## config.mk

```make
export PLATFORM = ihp-sg13g2
export DESIGN_NAME = mips_multicycle_core
export DESIGN_NICKNAME = d
export VERILOG_FILES = /design/src/rtl/mips_pkg.sv /design/src/rtl/mips_regfile.sv /design/src/rtl/mips_multicycle_core.sv
export SDC_FILE = /design/constraint.sdc
export NUM_CORES = 2
export LEC_CHECK = 0
export ABC_AREA = 1
export BUFFER_PORTS_ARGS = -buffer_cell sg13g2_buf_4
export CAP_MARGIN = 5
export CELL_PAD_IN_SITES_DETAIL_PLACEMENT = 1
export CELL_PAD_IN_SITES_GLOBAL_PLACEMENT = 2
export CORE_ASPECT_RATIO = 2
export CORE_MARGIN = 20
export CORE_UTILIZATION = 37
export CTS_CLUSTER_SIZE = 5
export DETAILED_ROUTE_END_ITERATION = 16
export PLACE_DENSITY = 0.85
export SYNTH_ARGS = -nofsm -noshare
export SYNTH_HDL_FRONTEND = slang
export SYNTH_SLANG_ARGS = --single-unit
export TNS_END_PERCENT = 20
```

## constraint.sdc

```tcl
create_clock -name clk -period 3.7 [get_ports clk]
set_input_delay 0.37 -clock clk [delete_from_list [all_inputs] [get_ports clk]]
set_output_delay 0.37 -clock clk [all_outputs]
set_load 0.03 [all_outputs]
```

## src/rtl/mips_pkg.sv

```systemverilog
// mips_pkg: opcode/funct constants, FSM state enum and decode helper shared by the core.
package mips_pkg;
    typedef enum logic [2:0] {S_FETCH, S_DECODE, S_EXEC, S_MEM, S_WB, S_HALT} state_t;
    localparam logic [5:0] OP_RTYPE = 6'h00;
    localparam logic [5:0] OP_ADDI  = 6'h08;
    localparam logic [5:0] OP_LW    = 6'h23;
    localparam logic [5:0] OP_SW    = 6'h2B;
    localparam logic [5:0] OP_BEQ   = 6'h04;
    localparam logic [5:0] OP_J     = 6'h02;
    localparam logic [5:0] FN_ADD   = 6'h20;
    localparam logic [5:0] FN_SUB   = 6'h22;
    localparam logic [5:0] FN_AND   = 6'h24;
    localparam logic [5:0] FN_OR    = 6'h25;
    localparam logic [5:0] FN_SLT   = 6'h2A;

    function automatic logic is_legal(input logic [5:0] op, input logic [5:0] fn);
        return op == OP_RTYPE ? (fn == FN_ADD || fn == FN_SUB || fn == FN_AND || fn == FN_OR || fn == FN_SLT)
                              : (op == OP_ADDI || op == OP_LW || op == OP_SW || op == OP_BEQ || op == OP_J);
    endfunction
endpackage

```

## src/rtl/mips_regfile.sv

```systemverilog
// mips_regfile: 32 x XLEN register file, two async read ports, one sync write port, reg0 reads zero.
module mips_regfile #(
    parameter int XLEN = 32
) (
    input  logic            clk,
    input  logic            clr_n,
    input  logic [4:0]      ra1,
    input  logic [4:0]      ra2,
    output logic [XLEN-1:0] rd1,
    output logic [XLEN-1:0] rd2,
    input  logic            we,
    input  logic [4:0]      wa,
    input  logic [XLEN-1:0] wd
);
    logic [XLEN-1:0] regs [32];

    always_ff @(posedge clk or negedge clr_n)
        if (!clr_n)
            for (int i = 0; i < 32; i++) regs[i] <= '0;
        else if (we && wa != 5'd0)
            regs[wa] <= wd;

    assign rd1 = ra1 == 5'd0 ? '0 : regs[ra1];
    assign rd2 = ra2 == 5'd0 ? '0 : regs[ra2];
endmodule

```

## src/rtl/mips_multicycle_core.sv

```systemverilog
// mips_multicycle_core: multicycle MIPS subset core (FETCH/DECODE/EXEC/MEM/WB) on a req/ready memory port.
// Define MIPS_ILLEGAL_HALT_EN to halt on illegal instructions; otherwise they execute as NOPs.
module mips_multicycle_core import mips_pkg::*; #(
    parameter int XLEN = 32,
    parameter int AW = 8,
    parameter logic [AW-1:0] RESET_PC = '0
) (
    input  logic            clk,
    input  logic            clr_n,
    output logic            mem_req,
    output logic            mem_we,
    output logic [AW-1:0]   mem_addr,
    output logic [XLEN-1:0] mem_wdata,
    input  logic [XLEN-1:0] mem_rdata,
    input  logic            mem_ready,
    output logic            halted,
    output logic [AW-1:0]   pc_out
);
    state_t state, state_nx;
    logic [AW-1:0] pc, pc_j;
    logic [31:0] ir;
    logic [XLEN-1:0] a, b, imm, res, rd1, rd2, op2, alu;
    logic [5:0] op, fn;
    logic [4:0] wa;

    assign op = ir[31:26];
    assign fn = ir[5:0];
    assign wa = op == OP_RTYPE ? ir[15:11] : ir[20:16];

`ifdef MIPS_ILLEGAL_HALT_EN
    localparam state_t ILL_NX = S_HALT;
    assign halted = state == S_HALT;
`else
    localparam state_t ILL_NX = S_FETCH;
    assign halted = 1'b0;
`endif

    // Jump keeps the PC bits above the 28-bit target field, if the PC has any.
    if (AW > 28) begin : g_jhi
        assign pc_j = {pc[AW-1:28], ir[25:0], 2'b00};
    end else begin : g_jlo
        assign pc_j = AW'({ir[25:0], 2'b00});
    end

    mips_regfile #(.XLEN(XLEN)) u_rf (
        .clk  (clk),
        .clr_n(clr_n),
        .ra1  (ir[25:21]),
        .ra2  (ir[20:16]),
        .rd1  (rd1),
        .rd2  (rd2),
        .we   (state == S_WB),
        .wa   (wa),
        .wd   (res)
    );

    always_comb begin
        op2 = op == OP_RTYPE ? b : imm;
        alu = op != OP_RTYPE ? a + op2 :
              fn == FN_SUB   ? a - op2 :
              fn == FN_AND   ? a & op2 :
              fn == FN_OR    ? a | op2 :
              fn == FN_SLT   ? XLEN'($signed(a) < $signed(op2)) : a + op2;
    end

    always_ff @(posedge clk or negedge clr_n)
        if (!clr_n) state <= S_FETCH;
        else state <= state_nx;

    always_comb begin
        state_nx = state;
        case (state)
            S_FETCH:  state_nx = mem_ready ? S_DECODE : S_FETCH;
            S_DECODE: state_nx = is_legal(op, fn) ? S_EXEC : ILL_NX;
            S_EXEC:   state_nx = (op == OP_LW || op == OP_SW) ? S_MEM :
                                 (op == OP_BEQ || op == OP_J) ? S_FETCH : S_WB;
            S_MEM:    state_nx = !mem_ready ? S_MEM : op == OP_LW ? S_WB : S_FETCH;
            S_WB:     state_nx = S_FETCH;
            default:  state_nx = state;
        endcase
    end

    // res carries the ALU result / memory address, then the load data for WB.
    always_ff @(posedge clk or negedge clr_n)
        if (!clr_n) begin
            pc  <= RESET_PC;
            ir  <= '0;
            a   <= '0;
            b   <= '0;
            imm <= '0;
            res <= '0;
        end else begin
            case (state)
                S_FETCH:
                    if (mem_ready) begin
                        ir <= mem_rdata[31:0];
                        pc <= pc + AW'(4);
                    end
                S_DECODE: begin
                    a   <= rd1;
                    b   <= rd2;
                    imm <= {{(XLEN-16){ir[15]}}, ir[15:0]};
                end
                S_EXEC: begin
                    res <= alu;
                    if (op == OP_BEQ && a == b) pc <= pc + (AW'(imm) << 2);
                    if (op == OP_J) pc <= pc_j;
                end
                S_MEM:
                    if (mem_ready && op == OP_LW) res <= mem_rdata;
                default: ;
            endcase
        end

    assign mem_req   = clr_n && (state == S_FETCH || state == S_MEM);
    assign mem_we    = state == S_MEM && op == OP_SW;
    assign mem_addr  = {state == S_MEM ? res[AW-1:2] : pc[AW-1:2], 2'b00};
    assign mem_wdata = b;
    assign pc_out    = pc;
endmodule

```

## ihp-sg13g2_excerpts/config.mk

```make
# Excerpt of ihp-sg13g2/config.mk
# A value set with ?= is a default, which the design's own settings replace.
export DONT_USE_CELLS += \
sg13g2_lgcp_1 \
sg13g2_sighold \
sg13g2_slgcp_1 \
sg13g2_dfrbp_2
export IO_PLACER_V ?= Metal2
export IO_PLACER_H ?= Metal3
export MIN_ROUTING_LAYER    ?= Metal2
export MAX_ROUTING_LAYER    ?= Metal5
```

## ihp-sg13g2_excerpts/tech.lef

```lef
# Excerpt of ihp-sg13g2/lef/sg13g2_tech.lef
LAYER Metal2
  TYPE ROUTING ;
  DIRECTION VERTICAL ;
  PITCH 0.48 ;
  WIDTH 0.20 ;
END Metal2
LAYER Metal3
  TYPE ROUTING ;
  DIRECTION HORIZONTAL ;
  PITCH 0.42 ;
  WIDTH 0.20 ;
END Metal3
LAYER Metal4
  TYPE ROUTING ;
  DIRECTION VERTICAL ;
  PITCH 0.48 ;
  WIDTH 0.20 ;
END Metal4
LAYER Metal5
  TYPE ROUTING ;
  DIRECTION HORIZONTAL ;
  PITCH 0.42 ;
  WIDTH 0.20 ;
END Metal5
# Excerpt of ihp-sg13g2/lef/sg13g2_stdcell.lef
SITE CoreSite
  CLASS CORE ;
  SIZE 0.48 BY 3.78 ;
END CoreSite
```

## ihp-sg13g2_excerpts/setRC.tcl

```tcl
# Excerpt of ihp-sg13g2/setRC.tcl
# Resistance in kohm and capacitance in pF, per um of wire. Final timing uses extracted values instead.
set_layer_rc -layer Metal2 -resistance 2.53519E-03 -capacitance 1.69121E-04
set_layer_rc -layer Metal3 -resistance 1.54329E-03 -capacitance 1.82832E-04
set_layer_rc -layer Metal4 -resistance 6.31424E-04 -capacitance 1.66454E-04
set_layer_rc -layer Metal5 -resistance 6.84051E-04 -capacitance 8.57431E-05
set_wire_rc -signal -resistance 2.07259E-03 -capacitance 1.73072E-04
set_wire_rc -clock -resistance 2.48603E-03 -capacitance 1.44812E-04
```

## ihp-sg13g2_excerpts/cells.lib

```liberty
/* An excerpt, not the whole library; the values are those that the flow read. Cells: for some kinds
   of gate, the type with the most instances after synthesis. It also covers part of the worst setup
   path after layout. Some of that path's arcs have their delay table, with only the index points
   near the path's slews and loads. Of an arc's conditions, only those that set its delay on the
   path are kept. Further tables are examples, with their first few index points only. Everything
   else is left out. */
/* ihp-sg13g2/lib/sg13g2_stdcell_typ_1p20V_25C.lib */
library (sg13g2_stdcell_typ_1p20V_25C) {
  delay_model : table_lookup;
  capacitive_load_unit (1,pf);
  leakage_power_unit : "1pW";
  time_unit : "1ns";
  voltage_unit : "1V";
  nom_temperature : 25;
  nom_voltage : 1.2;
  operating_conditions (sg13g2_stdcell_typ_1p20V_25C) {
    process : 1;
    temperature : 25;
    voltage : 1.2;
  }
  lu_table_template (TIMING_DELAY_7x7ds1) {
    variable_1 : input_net_transition;
    variable_2 : total_output_net_capacitance;
  }
  power_lut_template (passive_POWER_7x1ds1) {
    variable_1 : input_transition_time;
  }
  cell (sg13g2_a21oi_1) {
    area : 9.072;
    cell_leakage_power : 114.477;
    pin (Y) {
      direction : "output";
      function : "!((A1*A2)+B1)";
    }
    pin (A1) {
      direction : "input";
      capacitance : 0.00301392;
      rise_capacitance : 0.00298592;
      fall_capacitance : 0.00304192;
    }
    pin (A2) {
      direction : "input";
      capacitance : 0.00304949;
      rise_capacitance : 0.00309582;
      fall_capacitance : 0.00300316;
    }
    pin (B1) {
      direction : "input";
      capacitance : 0.00287829;
      rise_capacitance : 0.0029488;
      fall_capacitance : 0.00280779;
    }
  }
  cell (sg13g2_a21oi_2) {
    area : 14.5152;
    pin (Y) {
      direction : "output";
      function : "!((A1*A2)+B1)";
      timing () {
        related_pin : "B1";
        timing_sense : negative_unate;
        timing_type : combinational;
        when : "(A1 * !A2)";
        cell_rise (TIMING_DELAY_7x7ds1) {
          index_1 ("0.0186, 0.0966");
          index_2 ("0.001, 0.0468, 0.078");
          values ( \
            "0.0401992, 0.177198, 0.267732", \
            "0.0660543, 0.212434, 0.303201" \
          );
        }
      }
    }
    pin (A1) {
      direction : "input";
      capacitance : 0.00581304;
      rise_capacitance : 0.00575811;
      fall_capacitance : 0.00586796;
    }
    pin (A2) {
      direction : "input";
      capacitance : 0.00608028;
      rise_capacitance : 0.00617136;
      fall_capacitance : 0.0059892;
    }
    pin (B1) {
      direction : "input";
      capacitance : 0.00564011;
      rise_capacitance : 0.00578165;
      fall_capacitance : 0.00549856;
    }
  }
  cell (sg13g2_buf_1) {
    area : 7.2576;
    pin (X) {
      direction : "output";
      function : "A";
      timing () {
        related_pin : "A";
        timing_sense : positive_unate;
        timing_type : combinational;
        cell_rise (TIMING_DELAY_7x7ds1) {
          index_1 ("0.0186, 0.0966, 0.174");
          index_2 ("0.001, 0.0234");
          values ( \
            "0.0497009, 0.115315", \
            "0.0829743, 0.149228", \
            "0.103788, 0.170779" \
          );
        }
      }
    }
    pin (A) {
      direction : "input";
      capacitance : 0.00226339;
      rise_capacitance : 0.00229273;
      fall_capacitance : 0.00223405;
    }
  }
  cell (sg13g2_dfrbpq_1) {
    area : 48.9888;
    cell_leakage_power : 510.516;
    pin (Q) {
      direction : "output";
      function : "IQ";
    }
    pin (CLK) {
      direction : "input";
      capacitance : 0.00276968;
      rise_capacitance : 0.00296935;
      fall_capacitance : 0.00253673;
      internal_power () {
        rise_power (passive_POWER_7x1ds1) {
          index_1 ("0.0186, 0.0966");
          values ( \
            "0.0110468, 0.0106605" \
          );
        }
      }
    }
    pin (D) {
      direction : "input";
      capacitance : 0.00141962;
      rise_capacitance : 0.00140953;
      fall_capacitance : 0.00142972;
    }
    pin (RESET_B) {
      direction : "input";
      capacitance : 0.00508666;
      rise_capacitance : 0.00509659;
      fall_capacitance : 0.00507838;
    }
    ff (IQ,IQN) {
      clear : "RESET_B'";
      clocked_on : "CLK";
      next_state : "D";
    }
  }
  cell (sg13g2_nand2_1) {
    area : 7.2576;
    cell_leakage_power : 81.2456;
    pin (Y) {
      direction : "output";
      function : "!(A*B)";
    }
    pin (A) {
      direction : "input";
      capacitance : 0.00288593;
      rise_capacitance : 0.00292764;
      fall_capacitance : 0.00284422;
    }
    pin (B) {
      direction : "input";
      capacitance : 0.00297812;
      rise_capacitance : 0.00309603;
      fall_capacitance : 0.0028602;
    }
  }
  cell (sg13g2_nor3_2) {
    area : 16.3296;
    pin (Y) {
      direction : "output";
      function : "!(A+B+C)";
      timing () {
        related_pin : "A";
        timing_sense : negative_unate;
        timing_type : combinational;
        cell_rise (TIMING_DELAY_7x7ds1) {
          index_1 ("0.0186, 0.0966, 0.174");
          index_2 ("0.001, 0.0468, 0.078");
          values ( \
            "0.0698204, 0.274513, 0.411829", \
            "0.0948904, 0.301871, 0.439684", \
            "0.109775, 0.323608, 0.461461" \
          );
        }
      }
    }
    pin (A) {
      direction : "input";
      capacitance : 0.00575969;
      rise_capacitance : 0.00569391;
      fall_capacitance : 0.00582547;
    }
    pin (B) {
      direction : "input";
      capacitance : 0.0057518;
      rise_capacitance : 0.00575015;
      fall_capacitance : 0.00575344;
    }
    pin (C) {
      direction : "input";
      capacitance : 0.00557185;
      rise_capacitance : 0.00574315;
      fall_capacitance : 0.00540054;
    }
  }
  cell (sg13g2_o21ai_1) {
    area : 9.072;
    cell_leakage_power : 126.64;
    pin (Y) {
      direction : "output";
      function : "!((A1+A2)*B1)";
      timing () {
        related_pin : "B1";
        timing_sense : negative_unate;
        timing_type : combinational;
        when : "(!A1 * A2)";
        cell_fall (TIMING_DELAY_7x7ds1) {
          index_1 ("0.0186, 0.0966, 0.174");
          index_2 ("0.001, 0.0234");
          values ( \
            "0.0305325, 0.125421", \
            "0.0513187, 0.164905", \
            "0.0623565, 0.198658" \
          );
        }
      }
    }
    pin (A1) {
      direction : "input";
      capacitance : 0.00337155;
      rise_capacitance : 0.00346418;
      fall_capacitance : 0.00327892;
    }
    pin (A2) {
      direction : "input";
      capacitance : 0.0033406;
      rise_capacitance : 0.00352754;
      fall_capacitance : 0.00315366;
    }
    pin (B1) {
      direction : "input";
      capacitance : 0.00320963;
      rise_capacitance : 0.00329962;
      fall_capacitance : 0.00311964;
    }
  }
  cell (sg13g2_xnor2_1) {
    area : 14.5152;
    pin (Y) {
      direction : "output";
      function : "!(A^B)";
      timing () {
        related_pin : "A";
        timing_sense : non_unate;
        timing_type : combinational;
        cell_fall (TIMING_DELAY_7x7ds1) {
          index_1 ("0.0186, 0.0966, 0.174");
          index_2 ("0.001, 0.0234, 0.039");
          values ( \
            "0.0484446, 0.143705, 0.208369", \
            "0.0771565, 0.180533, 0.245791", \
            "0.0959418, 0.212407, 0.280224" \
          );
        }
      }
    }
    pin (A) {
      direction : "input";
      capacitance : 0.00562179;
      rise_capacitance : 0.00565498;
      fall_capacitance : 0.0055886;
    }
    pin (B) {
      direction : "input";
      capacitance : 0.00508831;
      rise_capacitance : 0.00510961;
      fall_capacitance : 0.00506701;
    }
  }
}
```

* Cells and area after synthesis, for the excerpt's cell types
Cells by type:
- o21ai_1 | number 1968, area 17853.7 µm²
- nand2_1 | number 1380, area 10015.5 µm²
- dfrbpq_1 | number 1145, area 56092.2 µm²
- a21oi_1 | number 896, area 8128.5 µm²
- buf_1 | number 796, area 5777.0 µm²
- xnor2_1 | number 27, area 391.9 µm²
- a21oi_2 | number 8, area 116.1 µm²
- nor3_2 | number 1, area 16.3 µm²
- types not in the excerpt (27) | number 2295, area 20349.3 µm²
- all cells | number 8516, area 118740.6 µm²

* Worst setup path after layout, arc by arc
With extracted wires. A load is pins plus wire; the timer also models wire resistance, so a delay can differ from the table's value at that load.
Launch: path kind register to register, launch clock arrival 0.4314 ns
Arc by arc:
- dfrbpq_2 | pins CLK -> Q, edge in and out rise -> fall, wire delay to the input 0.0000 ns, input slew 0.0263 ns, output load 0.0135 pF, arc delay 0.1874 ns, arrival at the output 0.6189 ns
- nor3_2 | pins A -> Y, edge in and out fall -> rise, wire delay to the input 0.0002 ns, input slew 0.0338 ns, output load 0.0142 pF, arc delay 0.1336 ns, arrival at the output 0.7526 ns
- nand3_1 | pins A -> Y, edge in and out rise -> fall, wire delay to the input 0.0003 ns, input slew 0.1214 ns, output load 0.0113 pF, arc delay 0.1453 ns, arrival at the output 0.8982 ns
- buf_8 | pins A -> X, edge in and out fall -> fall, wire delay to the input 0.0002 ns, input slew 0.1251 ns, output load 0.0496 pF, arc delay 0.1261 ns, arrival at the output 1.0244 ns
- buf_1 | pins A -> X, edge in and out fall -> fall, wire delay to the input 0.0027 ns, input slew 0.0366 ns, output load 0.0064 pF, arc delay 0.0736 ns, arrival at the output 1.1007 ns
- nand2_2 | pins A -> Y, edge in and out fall -> rise, wire delay to the input 0.0001 ns, input slew 0.0294 ns, output load 0.0042 pF, arc delay 0.0279 ns, arrival at the output 1.1286 ns
- o21ai_1 | pins B1 -> Y, edge in and out rise -> fall, wire delay to the input 0.0000 ns, input slew 0.0282 ns, output load 0.0113 pF, arc delay 0.0779 ns, arrival at the output 1.2065 ns
- xnor2_1 | pins B -> Y, edge in and out fall -> fall, wire delay to the input 0.0001 ns, input slew 0.0847 ns, output load 0.0158 pF, arc delay 0.1608 ns, arrival at the output 1.3674 ns
- buf_1 | pins A -> X, edge in and out fall -> fall, wire delay to the input 0.0001 ns, input slew 0.1176 ns, output load 0.0081 pF, arc delay 0.1090 ns, arrival at the output 1.4764 ns
- buf_2 | pins A -> X, edge in and out fall -> fall, wire delay to the input 0.0001 ns, input slew 0.0367 ns, output load 0.0195 pF, arc delay 0.0942 ns, arrival at the output 1.5708 ns
- o21ai_1 | pins A1 -> Y, edge in and out fall -> rise, wire delay to the input 0.0005 ns, input slew 0.0421 ns, output load 0.0126 pF, arc delay 0.1574 ns, arrival at the output 1.7286 ns
- buf_1 | pins A -> X, edge in and out rise -> rise, wire delay to the input 0.0001 ns, input slew 0.1577 ns, output load 0.0070 pF, arc delay 0.1174 ns, arrival at the output 1.8461 ns
- (+24 left out)
- buf_1 | pins A -> X, edge in and out rise -> rise, wire delay to the input 0.0001 ns, input slew 0.0352 ns, output load 0.0082 pF, arc delay 0.0778 ns, arrival at the output 3.7016 ns
- buf_1 | pins A -> X, edge in and out rise -> rise, wire delay to the input 0.0001 ns, input slew 0.0424 ns, output load 0.0126 pF, arc delay 0.0939 ns, arrival at the output 3.7957 ns
- buf_1 | pins A -> X, edge in and out rise -> rise, wire delay to the input 0.0003 ns, input slew 0.0600 ns, output load 0.0064 pF, arc delay 0.0831 ns, arrival at the output 3.8791 ns
- buf_1 | pins A -> X, edge in and out rise -> rise, wire delay to the input 0.0001 ns, input slew 0.0362 ns, output load 0.0041 pF, arc delay 0.0662 ns, arrival at the output 3.9454 ns
- buf_1 | pins A -> X, edge in and out rise -> rise, wire delay to the input 0.0000 ns, input slew 0.0268 ns, output load 0.0031 pF, arc delay 0.0593 ns, arrival at the output 4.0047 ns
- buf_1 | pins A -> X, edge in and out rise -> rise, wire delay to the input 0.0000 ns, input slew 0.0228 ns, output load 0.0034 pF, arc delay 0.0585 ns, arrival at the output 4.0632 ns
- buf_2 | pins A -> X, edge in and out rise -> rise, wire delay to the input 0.0000 ns, input slew 0.0239 ns, output load 0.0084 pF, arc delay 0.0699 ns, arrival at the output 4.1332 ns
- xnor2_1 | pins A -> Y, edge in and out rise -> fall, wire delay to the input 0.0001 ns, input slew 0.0286 ns, output load 0.0077 pF, arc delay 0.0809 ns, arrival at the output 4.2142 ns
- o21ai_1 | pins A2 -> Y, edge in and out fall -> rise, wire delay to the input 0.0001 ns, input slew 0.0636 ns, output load 0.0119 pF, arc delay 0.1538 ns, arrival at the output 4.3680 ns
- a21oi_2 | pins A2 -> Y, edge in and out rise -> fall, wire delay to the input 0.0002 ns, input slew 0.1583 ns, output load 0.0107 pF, arc delay 0.1078 ns, arrival at the output 4.4760 ns
- a21oi_2 | pins B1 -> Y, edge in and out fall -> rise, wire delay to the input 0.0002 ns, input slew 0.0766 ns, output load 0.0078 pF, arc delay 0.0809 ns, arrival at the output 4.5571 ns
- o21ai_1 | pins A2 -> Y, edge in and out rise -> fall, wire delay to the input 0.0001 ns, input slew 0.0680 ns, output load 0.0059 pF, arc delay 0.0763 ns, arrival at the output 4.6335 ns
At the end point: data arrival time 4.6336 ns, required time 3.9889 ns, path slack -0.6447 ns

==> results.sh <==
export IMPL_placed_area_sq_um=124900
export IMPL_coreArea_sq_um=319300
export IMPL_cts_clk_slew_worst_paths_ns=0.03
export IMPL_maxSlewViolCount=0
export IMPL_first_pass_iters=5
export IMPL_port_buffers=80
export IMPL_synth_seq_cells=1145
export IMPL_drt_total_wl_mm=440.8
export IMPL_critical_path_top_delay_family="buffers and inverters"
export IMPL_avgSynthCellArea_sq_um=13.94
export IMPL_vias=74186
export IMPL_clk_latency_ns=0.43
export IMPL_cts_buffer_depth=4
export IMPL_fin_nets=9782
export IMPL_drive_gt1_share_pct=7.368
export IMPL_grt_max_degree=9
export IMPL_cp_depth=47
export IMPL_vdd_drop_max_mv=17.06
export IMPL_drt_iter0_drc=7094
export IMPL_max_freq_ghz=0.2302
export IMPL_grt_pass1_vias=68936
export IMPL_crit_top_cell="buf_1"
export IMPL_internal_power_w=0.04138
export IMPL_p_sw_w=0.02436
export IMPL_fin_ws_ns=-0.6447
export IMPL_grt_use_total_pct=14.84
export IMPL_start_util_pct=37.19
export IMPL_synthCells=8516
export IMPL_dieWidth_microns=440.6
export IMPL_worstMarginPinSlew_ns=0.8561
export IMPL_numCtsBuffers=302
export IMPL_power_density_nw_per_um2=465.0
export IMPL_tritoncts="built"
export IMPL_post_drt_wl_per_cell_microns=45.11
export IMPL_crit_slowest_cell="dfrbpq_2"
export IMPL_path_max_fanout=6
export IMPL_antenna_found_initial=4
export IMPL_power_frac_comb_pct=36.3
export IMPL_finish_instance_area_sq_um=141400
export IMPL_fin_util_pct=44.29
export IMPL_io_pins=86
export IMPL_dp_hpwl_mm=340.3
export IMPL_synth_cell_types=35
export IMPL_pre_cts_ws_ns=-0.3863
export IMPL_drv_fanout=0
export IMPL_root_buffer="buf_16"
export IMPL_r2r_cells=47
export IMPL_period_share_pct=117.4
export IMPL_finalPower_w=0.06576
export IMPL_drc=0
export IMPL_worst_setup_path_start_kind="flip-flop"
export IMPL_synth_ff_type="dfrbpq_1"
export IMPL_dieArea_sq_um=370600
export IMPL_wl_metal2_mm=215.8
export IMPL_cts_htree_levels=6
export IMPL_grt_pass1_wl_mm=616.3
export IMPL_fin_crit_ns=4.345
export IMPL_cp_required_ns=3.99
export IMPL_hold_viol=0
export IMPL_p_leak_nw=11030
export IMPL_worstHoldPathType="in2reg"
export IMPL_crit_path_end_kind="flip-flop"
export IMPL_cap_violations=0
export IMPL_crit_buf_inv=36
export IMPL_dr_max_layer_used="Metal5"
export IMPL_gp_congestion=0.5488
export IMPL_antennaDiodeCount=0
export IMPL_pwr_share_seq_pct=36.1
export IMPL_synth_area_sq_um=118700
export IMPL_area_delta_synth_final_pct=19.08
export IMPL_slew_headroom_pct=65.86
export IMPL_setup_violations_final=17
export IMPL_crit_path_max_incr_delay_ns=0.19
export IMPL_status="finished with violations"
export IMPL_rsz0062_at_grt="true"
export IMPL_vias_per_cell=7.592
export IMPL_n_tap_cell=0
export IMPL_ys_warn_count=1
export IMPL_grt_overflow_total=0
export IMPL_yosysTopAreaCell="dfrbpq_1"
export IMPL_fin_worst_skew_ns=0.02504
export IMPL_ys_seq_area_share_pct=47.24
export IMPL_wl_metal4_mm=60.96
export IMPL_critPathKind="reg2reg"
export IMPL_dr_wl_metal3_mm=163.4
export IMPL_switching_share_pct=37.05
export IMPL_ant_nets=0
export IMPL_min_path_cells=2
export IMPL_yosys_area_top_type_share_pct=47.24
export IMPL_clock_sinks=1145
export IMPL_die_h_microns=841.2
export IMPL_num_rows=211
export IMPL_power_share_clock_pct=27.7
export IMPL_cp_data_arrival_time_ns=4.63
export IMPL_netlist_top_cells_area="dfrbpq_1, o21ai_1, nand2_1"
export IMPL_failed_checks="setup timing"
-- cell families (layout without fill, tap and decap cells) --
family                    count (synthesis)  in the layout  share of synthesized area [%]
AOI/OAI and AO/OA                      3240           3240                          25.75
and+or+nand+nor                        2561           2561                          17.16
buffers and inverters                  1479           2731                          8.626
DFF                                    1145           1145                          47.24
xor gates and xnor gates                 49             49                         0.5990
muxes                                    41             41                         0.6265
other                                     1              5                       0.006112
-- metrics by stage --
| stage | cells | TNS [ns] | hold slack (ns) |
|---|---|---|---|
| floorplan | 8520 | 0 | 0.2676 |
| global placement | 9281 | -1.836 | 0.2771 |
| detailed placement | 9281 | -2.689 | 0.2810 |
| CTS | 9747 | -3.635 | 0.001427 |
| global route | 9772 | -12.23 | 0.01507 |
| finish | 9772 | -7.587 | 0.1850 |
-- state kept, by name, summed over array words and instances (netlist names) --
| register | cells |
|---|---|
| a | 32 |
| imm | 16 |
| ir | 32 |
| mem_wdata | 32 |
| pc_out | 6 |
| res | 32 |
| state | 3 |
| u_rf.regs | 992 |
-- cell type report --
type,instances,area [sq um]
clock buffers,329,14920
fillers,22470,177900
inverters,640,3498
multi-input cells,5891,52490
flip-flops and latches,1145,56090
tie cells,5,36.29
repair buffers,1762,14360
-- repair_timing --
item                                   CTS  global route
setup endpoints to repair               12            18
setup buffers                          110            68
hold buffers                            27             2
endpoints found under the hold margin   32             3
pin swaps                               13            28
gates resized for setup                  7            31
-- worst paths after layout --
| path | start | endpoint | slack [ns] |
|---|---|---|---|
| max in group asynchronous | clr_n | u_rf.regs[969]$_DFFE_PN0P_ | 2.09 |
| hold reg to reg | u_rf.regs[278]$_DFFE_PN0P_ | u_rf.regs[278]$_DFFE_PN0P_ | 0.29 |
| hold / removal | mem_rdata[11] | ir[11]$_DFFE_PN0P_ | 0.18 |
| setup reg to reg | ir[26]$_DFFE_PN0P_ | res[3]$_DFFE_PN0P_ | -0.64 |
| min in group asynchronous | clr_n | imm[3]$_DFFE_PN0P_ | 0.46 |
| setup / recovery | ir[26]$_DFFE_PN0P_ | res[3]$_DFFE_PN0P_ | -0.64 |
-- Yosys cell counts, types with 7 or more instances --
master / n
xnor2_1: 27
buf_8: 8
nand3_1: 405
nor4_1: 11
nand3b_1: 20
inv_1: 632
nor3_1: 36
nand4_1: 41
buf_16: 10
buf_2: 7
nor2_1: 399
inv_2: 8
and2_1: 10
nor2_2: 20
a221oi_1: 112
nand2_1: 1380
xor2_1: 22
a21oi_1: 896
a21oi_2: 8
nand2b_1: 140
a22oi_1: 218
dfrbpq_1: 1145
a21o_1: 37
mux2_1: 41
buf_1: 796
nor2b_1: 16
o21ai_1: 1968
buf_4: 17
nand2_2: 79
-- cell usage in the layout (no fill, tap or decap), types with 2 or more instances in the layout --
cell type,Yosys,layout
buf_4,17,105
nand3_1,405,405
a22oi_1,218,218
nand4_1,41,41
nor3_1,36,34
inv_2,8,8
nor2_2,20,23
tielo,1,5
a221oi_1,112,112
dfrbpq_1,1145,1144
o21ai_1,1968,1968
nor2b_1,16,16
buf_8,8,19
nand2_2,79,83
buf_16,10,329
nand2_1,1380,1376
buf_1,796,1476
and2_1,10,10
nor4_1,11,11
nor3_2,1,3
buf_2,7,133
inv_1,632,632
nor2_1,399,396
mux2_1,41,41
dlygate4sd3_1,0,29
xor2_1,22,22
a21oi_1,896,890
and3_1,2,2
a21oi_2,8,14
a21o_1,37,37
nand3b_1,20,20
nand2b_1,140,139
xnor2_1,27,27
-- metal layers --
layer   GRT usage, %  up-vias
Metal1             -    32432
Metal2         38.33    36736
Metal4         4.074       75
Metal3         19.29     4943
Metal5       0.01726        -
-- power by group through the flow --
stage | Clock, W | Sequential (W) | Combinational (W)
after global placement | 0 | 0.0236 | 0.0217
after detailed placement | 0 | 0.0237 | 0.0222
after CTS | 0.0180 | 0.0237 | 0.0228
final | 0.0182 | 0.0237 | 0.0239
after global routing | 0.0186 | 0.0239 | 0.0257
after floorplan | 0 | 0.0228 | 0.0130
No activity file was read; power rests on OpenSTA's default activity.
